$ cat config.mk
export PLATFORM = ihp-sg13g2
export DESIGN_NAME = counter_mod
export DESIGN_NICKNAME = d
export VERILOG_FILES = /design/src/rtl/counter_mod.sv
export SDC_FILE = /design/constraint.sdc
export NUM_CORES = 1
export LEC_CHECK = 0
export BUFFER_PORTS_ARGS = -buffer_cell sg13g2_buf_2
export CORE_AREA = 20 20 83 86
export CTS_BUF_LIST = sg13g2_buf_16
export CTS_CLUSTER_DIAMETER = 200
export DETAILED_ROUTE_END_ITERATION = 8
export DIE_AREA = 0 0 103 106
export RECOVER_POWER = 25
export SKIP_LAST_GASP = 1
export SYNTH_ARGS = -nofsm -noshare
export SYNTH_HDL_FRONTEND = slang
export SYNTH_SLANG_ARGS = --single-unit
$ cat constraint.sdc
create_clock -name clk -period 1.3 [get_ports clk]
set_clock_uncertainty 0.15 [all_clocks]
set_input_delay 0 -clock clk [delete_from_list [all_inputs] [get_ports clk]]
set_output_delay 0 -clock clk [all_outputs]
set_load 0.02 [all_outputs]
$ cat src/rtl/counter_mod.sv
// Up/down counter with a programmable terminal count (MAX_VAL), wrap or saturate at the limits,
// a one-cycle terminal-count pulse and a sticky boundary flag.
module counter_mod #(
  parameter int unsigned      WIDTH    = 8,
  parameter logic [WIDTH-1:0] MAX_VAL  = '1,
  parameter bit               SATURATE = 1'b0
) (
  input  logic             clk,
  input  logic             rst,
  input  logic             en,
  input  logic             up,
  input  logic             load,
  input  logic [WIDTH-1:0] load_val,
  input  logic             clr,
  output logic [WIDTH-1:0] val,
  output logic             tc,
  output logic             ovf
);

  logic [WIDTH-1:0] val_nxt;
  logic             tc_nxt;
  logic             ovf_nxt;
  logic             at_top;
  logic             at_bot;

  assign at_top = (val == MAX_VAL);
  assign at_bot = (val == '0);

  // clr > load > count > hold; tc only ever comes from a counted boundary crossing
  always_comb begin
    val_nxt = val;
    tc_nxt  = 1'b0;
    ovf_nxt = ovf;
    if (clr) begin
      val_nxt = '0;
      ovf_nxt = 1'b0;
    end else if (load) begin
      val_nxt = (load_val > MAX_VAL) ? MAX_VAL : load_val;
    end else if (en) begin
      if (up) begin
        if (at_top) begin
          val_nxt = SATURATE ? MAX_VAL : '0;
          tc_nxt  = 1'b1;
          ovf_nxt = 1'b1;
        end else begin
          val_nxt = val + 1'b1;
        end
      end else begin
        if (at_bot) begin
          val_nxt = SATURATE ? '0 : MAX_VAL;
          tc_nxt  = 1'b1;
          ovf_nxt = 1'b1;
        end else begin
          val_nxt = val - 1'b1;
        end
      end
    end
  end

  always_ff @(posedge clk or negedge rst) begin
    if (!rst) begin
      val <= '0;
      tc  <= 1'b0;
      ovf <= 1'b0;
    end else begin
      val <= val_nxt;
      tc  <= tc_nxt;
      ovf <= ovf_nxt;
    end
  end

endmodule

==> impl_metrics.toml, run 1 <==
[placed_design]
pre_cts_ws_ns = 0.131
globalplace.congestion = 0.536
port_buffers = 23
hpwl_mm = 2.14
place_inst = 103

[setup_path]
critPathMaxFanout = 7
path_common_cell = "dlygate4sd3_1"
path_cells = "dlygate4sd3_1, buf_2, xor2_1, nand2_1, a21oi_1, dlygate4sd3_1"
crit_required_ns = 1.15
max_stage_delay_ns = 0.37
crit_path_end_kind = "flop"
critPathSlowestCell = "dlygate4sd3_1"
crit_buf_inv = 3
arrival_ns = 1.07
cp_top_family = "buffers and inverters"
crit_path_start_kind = "primary input"
critPathKind = "in -> reg"

[outcome]
status = "finished, final reports clean"

[global_route]
grt_pass1_wl_mm = 4.40
grt_pass1_vias = 710
overflow = 0
grt_max_degree = 9
antenna_found_initial = 0
grt.total_usage_pct = 3.81

[final_layout]
nets = 133
stdcell_count = 117
area_delta_synth_final_pct = 43.4
drive_gt1_share_pct = 21.4
diodes = 0

[sta]
rsz0062_at_grt = "false"
tightestPinTransition_ns = 0.243
timing.fmax_mhz = 819
report.final.slew_viol_count = 0
finalSetupViolations = 0
tns_ns = 0
drv_fanout = 0
final-hold-violation-count = 0
relSlewSlack_pct = 90.3
post-route-period-util_pct = 94.0
timing.final.ws_setup_ns = 0.0783
period_needed_ns = 1.22

[power_and_ir_drop]
leakagePower_nw = 138
total_power_mw = 1.03
vdd_ir_drop_max_uv = 4600
powerDensity_mw_per_mm2 = 604

[detailed_routing]
postRouteWirelength_mm = 2.80
avgViaCountPerCell = 5.83
vias = 682
route.detailed.drc = 0
wl_per_cell_um = 23.9
dr.pass1.iters = 4
drtIter0Drc = 45
drtAntennaViolNets = 0

[floorplanning]
die_h_um = 106
fp.dieW_um = 103
fp-row-count = 16
ios = 24
tap_cells = 0
die_area_sq_mm = 0.0109
core_area_sq_mm = 0.00377
start_util_pct = 31.5

[synthesis]
syn_inst = 78
avgSynthCellArea_sq_um = 15.2
syn-num-nets = 92
ys_ff_latch = 10
ys_types = 24
yosysWarningCount = 1
syn-cell-area_sq_mm = 0.00119
yosysSeqAreaShare_pct = 41.2

[min_path]
worstHoldPathType = "in -> reg"

[clock_network]
root_buffer = "buf_16"
cts_buffers = 3
clock_sinks = 10
postCtsSetupBuffers = 0
cts_htree_levels = 1
cts_tree = "done"
insertion_delay_ns = 0.12
clk_pin_slew_worst_paths_ns = 0.02
clockBufferDepth = 2

[flow_run]
drv_cap = 0
==> cells in the mapped netlist (all sizes together) <==
cell type | instances | area, sq um
o21ai | 7 | 63.5
nand2b | 3 | 27.2
nor4 | 3 | 43.5
and3 | 1 | 12.7
xnor2 | 3 | 43.5
a22oi | 5 | 54.2
and4 | 4 | 59.9
nor2b | 2 | 18.1
or4 | 3 | 43.5
and2 | 3 | 27.2
buf | 2 | 30.8
inv | 6 | 34.5
a21oi | 5 | 45.4
nor2 | 6 | 43.5
nand2 | 3 | 21.8
xor2 | 3 | 43.5
or3 | 1 | 12.7
nand3 | 6 | 54.4
dfrbpq | 10 | 490
nor3 | 2 | 18.1
==> worst paths after layout <==
path,slack [ns],depth (start not counted),startpoint,endpoint
max,0.08,6,en,val[0]
min,0.03,4,load,val[7]
max reg2reg,0.12,4,val[0],val[5]
min reg2reg,0.20,3,ovf,ovf
max in group asynchronous,0.38,3,rst,val[3]
min in group asynchronous,0.36,2,rst,val[0]
==> per-layer routing <==
layer | track usage (%) | wire (um) | share of wire [%]
Metal4 | 0 | 33 | 1.2
Metal2 | 10.0 | 1510 | 54
Metal3 | 5.86 | 1240 | 44
Metal5 | 0 | 17 | 0.61
==> state kept, by name, indices dropped and copies added (netlist names) <==
| signal | count |
|---|---|
| ovf | 1 |
| tc | 1 |
| val | 8 |
==> logic make-up (layout without fill, tap and decap cells) <==
group | after synthesis | count (layout) | share of synthesized area [%]
and+or+nand+nor | 37 | 37 | 32.2
AOI/OAI and AO/OA | 17 | 17 | 13.7
DFF | 10 | 10 | 41.2
buffers and inverters | 8 | 47 | 5.50
xor gates and xnor gates | 6 | 6 | 7.33
==> what timing repair did <==
action	CTS	global route
endpoints found under the hold margin	13	0
hold buffers	11	0
gates resized for setup	0	0
==> final cells by class <==
type,instances,area (sq um)
clock buffer,3,136
fill,244,2070
inverter,6,34.5
multi-input combinational,60,633
sequential,10,490
timing repair buffer,38,410
==> power breakdown <==
part	switching [mW]	internal (mW)	total, mW
clock	0.100	0.335	0.436
combinational	0.0649	0.0688	0.134
sequential	0.0192	0.441	0.460
==> layout by cell type, fill, tap and decap left out, drive strengths merged <==
cell,instances
and2,3
dfrbpq,10
buf,30
nor2,6
o21ai,7
nor3,2
or4,3
and4,4
dlygate4sd3,11
nand2b,3
inv,6
xnor2,3
nand2,3
or3,1
nor4,3
xor2,3
a22oi,5
nor2b,2
and3,1
nand3,6
a21oi,5
==> stage by stage <==
step           hold slack [ns]  util [%]  cell area, sq um
3_3_place_gp            0.0172      37.0              1400
3_5_place_dp            0.0295      37.0              1400
2_1_floorplan          -0.0973         -              1190
4_1_cts                 0.0221      45.3              1710
6_report                0.0322      45.1              1700
5_1_grt                 0.0496      45.1              1700
==> worst reg2reg max path, delay by kind of cell (launching register included) <==
family | cells | stage delay (ns)
compound gates | 2 | 0.25
flops | 1 | 0.24
simple gates | 2 | 0.43
Power figures use the tool's default switching activity.
==> inputs of run 2 (changes only) <==
- PLACE_DENSITY: default -> 0.51
==> impl_metrics.toml, run 2 (synthesized netlist as in run 1, its figures left out) <==
[setup_path]
path_cells = "dlygate4sd3_1, buf_2, xor2_1, nand2_1, a21oi_1, dlygate4sd3_1"
crit_path_start_kind = "primary input"
crit_buf_inv = 3
reg2reg_slack_ns = 0.13
arrival_ns = 1.08
timing.rr.start = "val[0]"
path_common_cell = "dlygate4sd3_1"
crit_path_start = "en"
critPathSlowestCell = "dlygate4sd3_1"
critPathMaxFanout = 7
crit_required_ns = 1.15
critPathKind = "in -> reg"
max_stage_delay_ns = 0.38
cp_top_family = "buffers and inverters"
crit_path_end_kind = "flop"

[clock_network]
cts_tree = "done"
root_buffer = "buf_16"
postCtsSetupBuffers = 0
clk_pin_slew_worst_paths_ns = 0.02
cts_buffers = 3
clock_sinks = 10
insertion_delay_ns = 0.12
cts_htree_levels = 1
clockBufferDepth = 2

[sta]
timing.fmax_mhz = 812
final-hold-violation-count = 0
drv_fanout = 0
post-route-period-util_pct = 94.7
report.final.slew_viol_count = 0
finalSetupViolations = 0
tns_ns = 0
period_needed_ns = 1.23
tightestPinTransition_ns = 0.242
relSlewSlack_pct = 90.4
rsz0062_at_grt = "false"

[final_layout]
ff_latch_area_sq_um = 490
area_delta_synth_final_pct = 43.5
layout_common_cells = "20 x buf_2, 11 x dlygate4sd3_1, 10 x dfrbpq_1"
largest_reg_flops = 8
final_util_pct = 45.2
diodes = 0
biggestRegsByFlops = "val (8), ovf (1), tc (1)"
nets = 133
drive_gt1_share_pct = 22.2
multi_input_area_sq_um = 633
stdcell_count = 117
layout_commonest_cell = "buf_2"
largest_register = "val"
fillers = 231

[floorplanning]
fp-row-count = 16
die_h_um = 106
core_area_sq_mm = 0.00377
die_area_sq_mm = 0.0109
tap_cells = 0
ios = 24
start_util_pct = 31.5
fp.dieW_um = 103

[flow_run]
drv_cap = 0

[global_route]
overflow = 0
grt_pass1_wl_mm = 4.13
antenna_found_initial = 0
grt.total_usage_pct = 3.52
grt_max_degree = 9
grt_pass1_vias = 685

[placed_design]
globalplace.congestion = 0.519
hpwl_mm = 2.12
place_inst = 103
port_buffers = 23

[power_and_ir_drop]
vdd_ir_drop_max_uv = 4540
leakagePower_nw = 141
powerDensity_mw_per_mm2 = 603

[detailed_routing]
postRouteWirelength_mm = 2.65
wl_per_cell_um = 22.7
drtIter0Drc = 24
drtAntennaViolNets = 0
dr.pass1.iters = 4
vias = 679
route.detailed.drc = 0
avgViaCountPerCell = 5.80

[min_path]
hold_path.startpoint = "load"
worstHoldPathType = "in -> reg"

[outcome]
status = "finished, final reports clean"
## run 2: changes by cell type in the layout (fill, tap and decap cells not counted)
cell and delta:
buf_2 +1, buf_1 -1
## run 2: final cells by class
cell class | count | area share [%]
Clock buffer | 3 | 7.98
Multi-Input combinational cell | 60 | 37.1
Timing Repair Buffer | 38 | 24.1
Inverter | 6 | 2.02
Sequential cell | 10 | 28.7
## run 2: routing by layer
metal / vias up / routed length [um] / global-route usage [%]
Metal1: 371 / - / -
Metal2: 294 / 1420 / 9.06
Metal3: 11 / 1180 / 5.53
Metal4: 3 / 49 / 0
Metal5: - / 12 / 0
## run 2: final timing paths
path,endpoint,depth (start not counted)
worst max-delay path,val[0],6
worst min-delay path,val[5],3
worst max register to register,val[0],4
worst min register to register,ovf,3
max in group asynchronous,val[4],3
min in group asynchronous,val[2],2
## run 2: timing repair
item,4_1_cts,5_1_grt
resized for setup,0,0
hold buffers,11,0
hold endpoints to repair,13,0
## run 2: power breakdown
| part | internal, mW | switching [mW] |
|---|---|---|
| Combinational | 0.0691 | 0.0633 |
| Sequential | 0.441 | 0.0193 |
| Clock | 0.335 | 0.101 |
## run 2: stage by stage
stage / setup WS, ns / cell area, sq um / hold slack, ns / power [mW]
finish: 0.0683 / 1710 / 0.0278 / 1.03
global route: 0.0377 / 1710 / 0.0459 / 1.06
CTS: 0.0781 / 1710 / 0.0233 / 1.04
detailed placement: 0.112 / 1400 / 0.0176 / 0.576
global placement: 0.148 / 1400 / 0.0294 / 0.576
floorplan: 0.178 / 1190 / -0.0973 / 0.528
## run 2: worst min-delay path: stages
cell and delay (ns):
buf_2 0.11, nand2b_1 0.07, and4_1 0.09
==> inputs of run 3 (changes only) <==
==> constraint.sdc (replaced) <==
create_clock -name clk -period 1.3 [get_ports clk]
set_clock_uncertainty 0.15 [all_clocks]
set_input_delay 0.39 -clock clk [delete_from_list [all_inputs] [get_ports clk]]
set_output_delay 0.39 -clock clk [all_outputs]
set_load 0.02 [all_outputs]
==> impl_metrics.toml, run 3 (synthesized netlist as in run 1, its figures left out) <==
[outcome]
status = "finished, final reports clean"

[power_and_ir_drop]
p_seq_share_pct = 45.3
leakagePower_nw = 143
p_sw_uw = 180
p_clk_share_pct = 42.7
vdd_ir_drop_max_uv = 7100
powerDensity_mw_per_mm2 = 636
switching_share_pct = 17.8
power_frac_comb_pct = 12.0
internal-power_uw = 832

[sta]
tns_ns = 0
tightestPinTransition_ns = 0.223
relSlewSlack_pct = 91.1
period_needed_ns = 1.21
finalSetupViolations = 0
drv_fanout = 0
timing.fmax_mhz = 830
final-hold-violation-count = 0
report.final.slew_viol_count = 0
post-route-period-util_pct = 92.7
rsz0062_at_grt = "false"

[setup_path]
reg2reg_slack_ns = 0.16
critPathMaxFanout = 5
crit_required_ns = 1.15
crit_path_end_kind = "flop"
crit_path_start_kind = "primary input"
arrival_ns = 1.06
critPathKind = "in -> reg"

[global_route]
grt_max_degree = 9
grt_pass1_vias = 711
antenna_found_initial = 0
overflow = 0
grt.total_usage_pct = 3.60
grt_pass1_wl_mm = 4.34

[final_layout]
nets = 130
biggestRegsByFlops = "val (8), ovf (1), tc (1)"
layout_commonest_cell = "buf_2"
area_delta_synth_final_pct = 33.9
diodes = 0
final_cell_area_sq_mm = 0.00159
drive_gt1_share_pct = 26.3
layout_common_cells = "24 x buf_2, 11 x buf_1, 10 x dfrbpq_1"
largest_register = "val"
largest_reg_flops = 8

[detailed_routing]
avgViaCountPerCell = 5.65
route.detailed.drc = 0
vias = 644
postRouteWirelength_mm = 2.71
drtAntennaViolNets = 0
wl_per_cell_um = 23.8
drtIter0Drc = 75
dr.pass1.iters = 2

[clock_network]
post_cts_resized = 0
insertion_delay_ns = 0.12
clock_sinks = 10
root_buffer = "buf_16"
postCtsSetupBuffers = 0
clockBufferDepth = 2
cts_tree = "done"
holdBufCountCts = 0
cts_htree_levels = 1
cts_buffers = 3
clk_pin_slew_worst_paths_ns = 0.02

[floorplanning]
die_area_sq_mm = 0.0109
tap_cells = 0
core_area_sq_mm = 0.00377
fp.dieW_um = 103
start_util_pct = 31.5
fp-row-count = 16
die_h_um = 106
ios = 24

[flow_run]
drv_cap = 0

[min_path]
worstHoldPathType = "reg -> reg"

[placed_design]
globalplace.congestion = 0.521
port_buffers = 23
hpwl_mm = 2.20
placed_cell_area_sq_mm = 0.00146
[run 3: changes by cell type in the layout (fill, tap and decap cells not counted)]
cell,previous run,this run
buf_1,7,11
buf_2,20,24
dlygate4sd3_1,11,0
[run 3: final timing paths]
path                            startpoint  endpoint  cells past startpoint
worst min register to register      val[3]    val[3]                      2
min in group asynchronous              rst    val[0]                      1
worst max-delay path                    up    val[6]                      6
worst min-delay path                val[3]    val[3]                      2
worst max register to register      val[1]    val[6]                      4
max in group asynchronous              rst    val[2]                      2
[run 3: per-stage QoR]
| stage | utilization, % | hold WS [ns] | total power [mW] | instances | worst slack, ns |
|---|---|---|---|---|---|
| final | 42.2 | 0.182 | 1.01 | 114 | 0.0946 |
| after global routing | 42.2 | 0.221 | 1.04 | 114 | 0.0495 |
| after CTS | 42.2 | 0.188 | 1.02 | 114 | 0.102 |
| after detailed placement | 38.6 | 0.180 | 0.585 | 111 | -0.0173 |
| after global placement | 38.6 | 0.170 | 0.583 | 111 | -0.00287 |
| after floorplan | - | 0.237 | 0.528 | 78 | 0.105 |
[run 3: layout make-up]
cell class / count / area, sq um
Fill cell: 248 / 2180
Multi-Input combinational cell: 60 / 633
Sequential cell: 10 / 490
Timing Repair Buffer: 35 / 298
Clock buffer: 3 / 136
Inverter: 6 / 34.5
[run 3: per-layer routing]
metal / vias up / routed length (um) / GRT usage [%]
Metal5: - / 0 / 0
Metal4: 0 / 0 / 0
Metal3: 0 / 1170 / 5.63
Metal2: 277 / 1540 / 9.33
Metal1: 367 / - / -
[run 3: power groups by stage]
stage	sequential [mW]	clock (mW)	combinational [mW]
after floorplan	0.469	0	0.0586
final	0.459	0.432	0.122
after global placement	0.460	0	0.123
after global routing	0.462	0.447	0.135
after CTS	0.459	0.437	0.124
after detailed placement	0.462	0	0.123
[run 3: worst max-delay path, cell delays in order]
cell and delay (ns):
buf_2 0.07, nor4_2 0.11, buf_2 0.13, a22oi_1 0.08, o21ai_1 0.11, and4_1 0.16
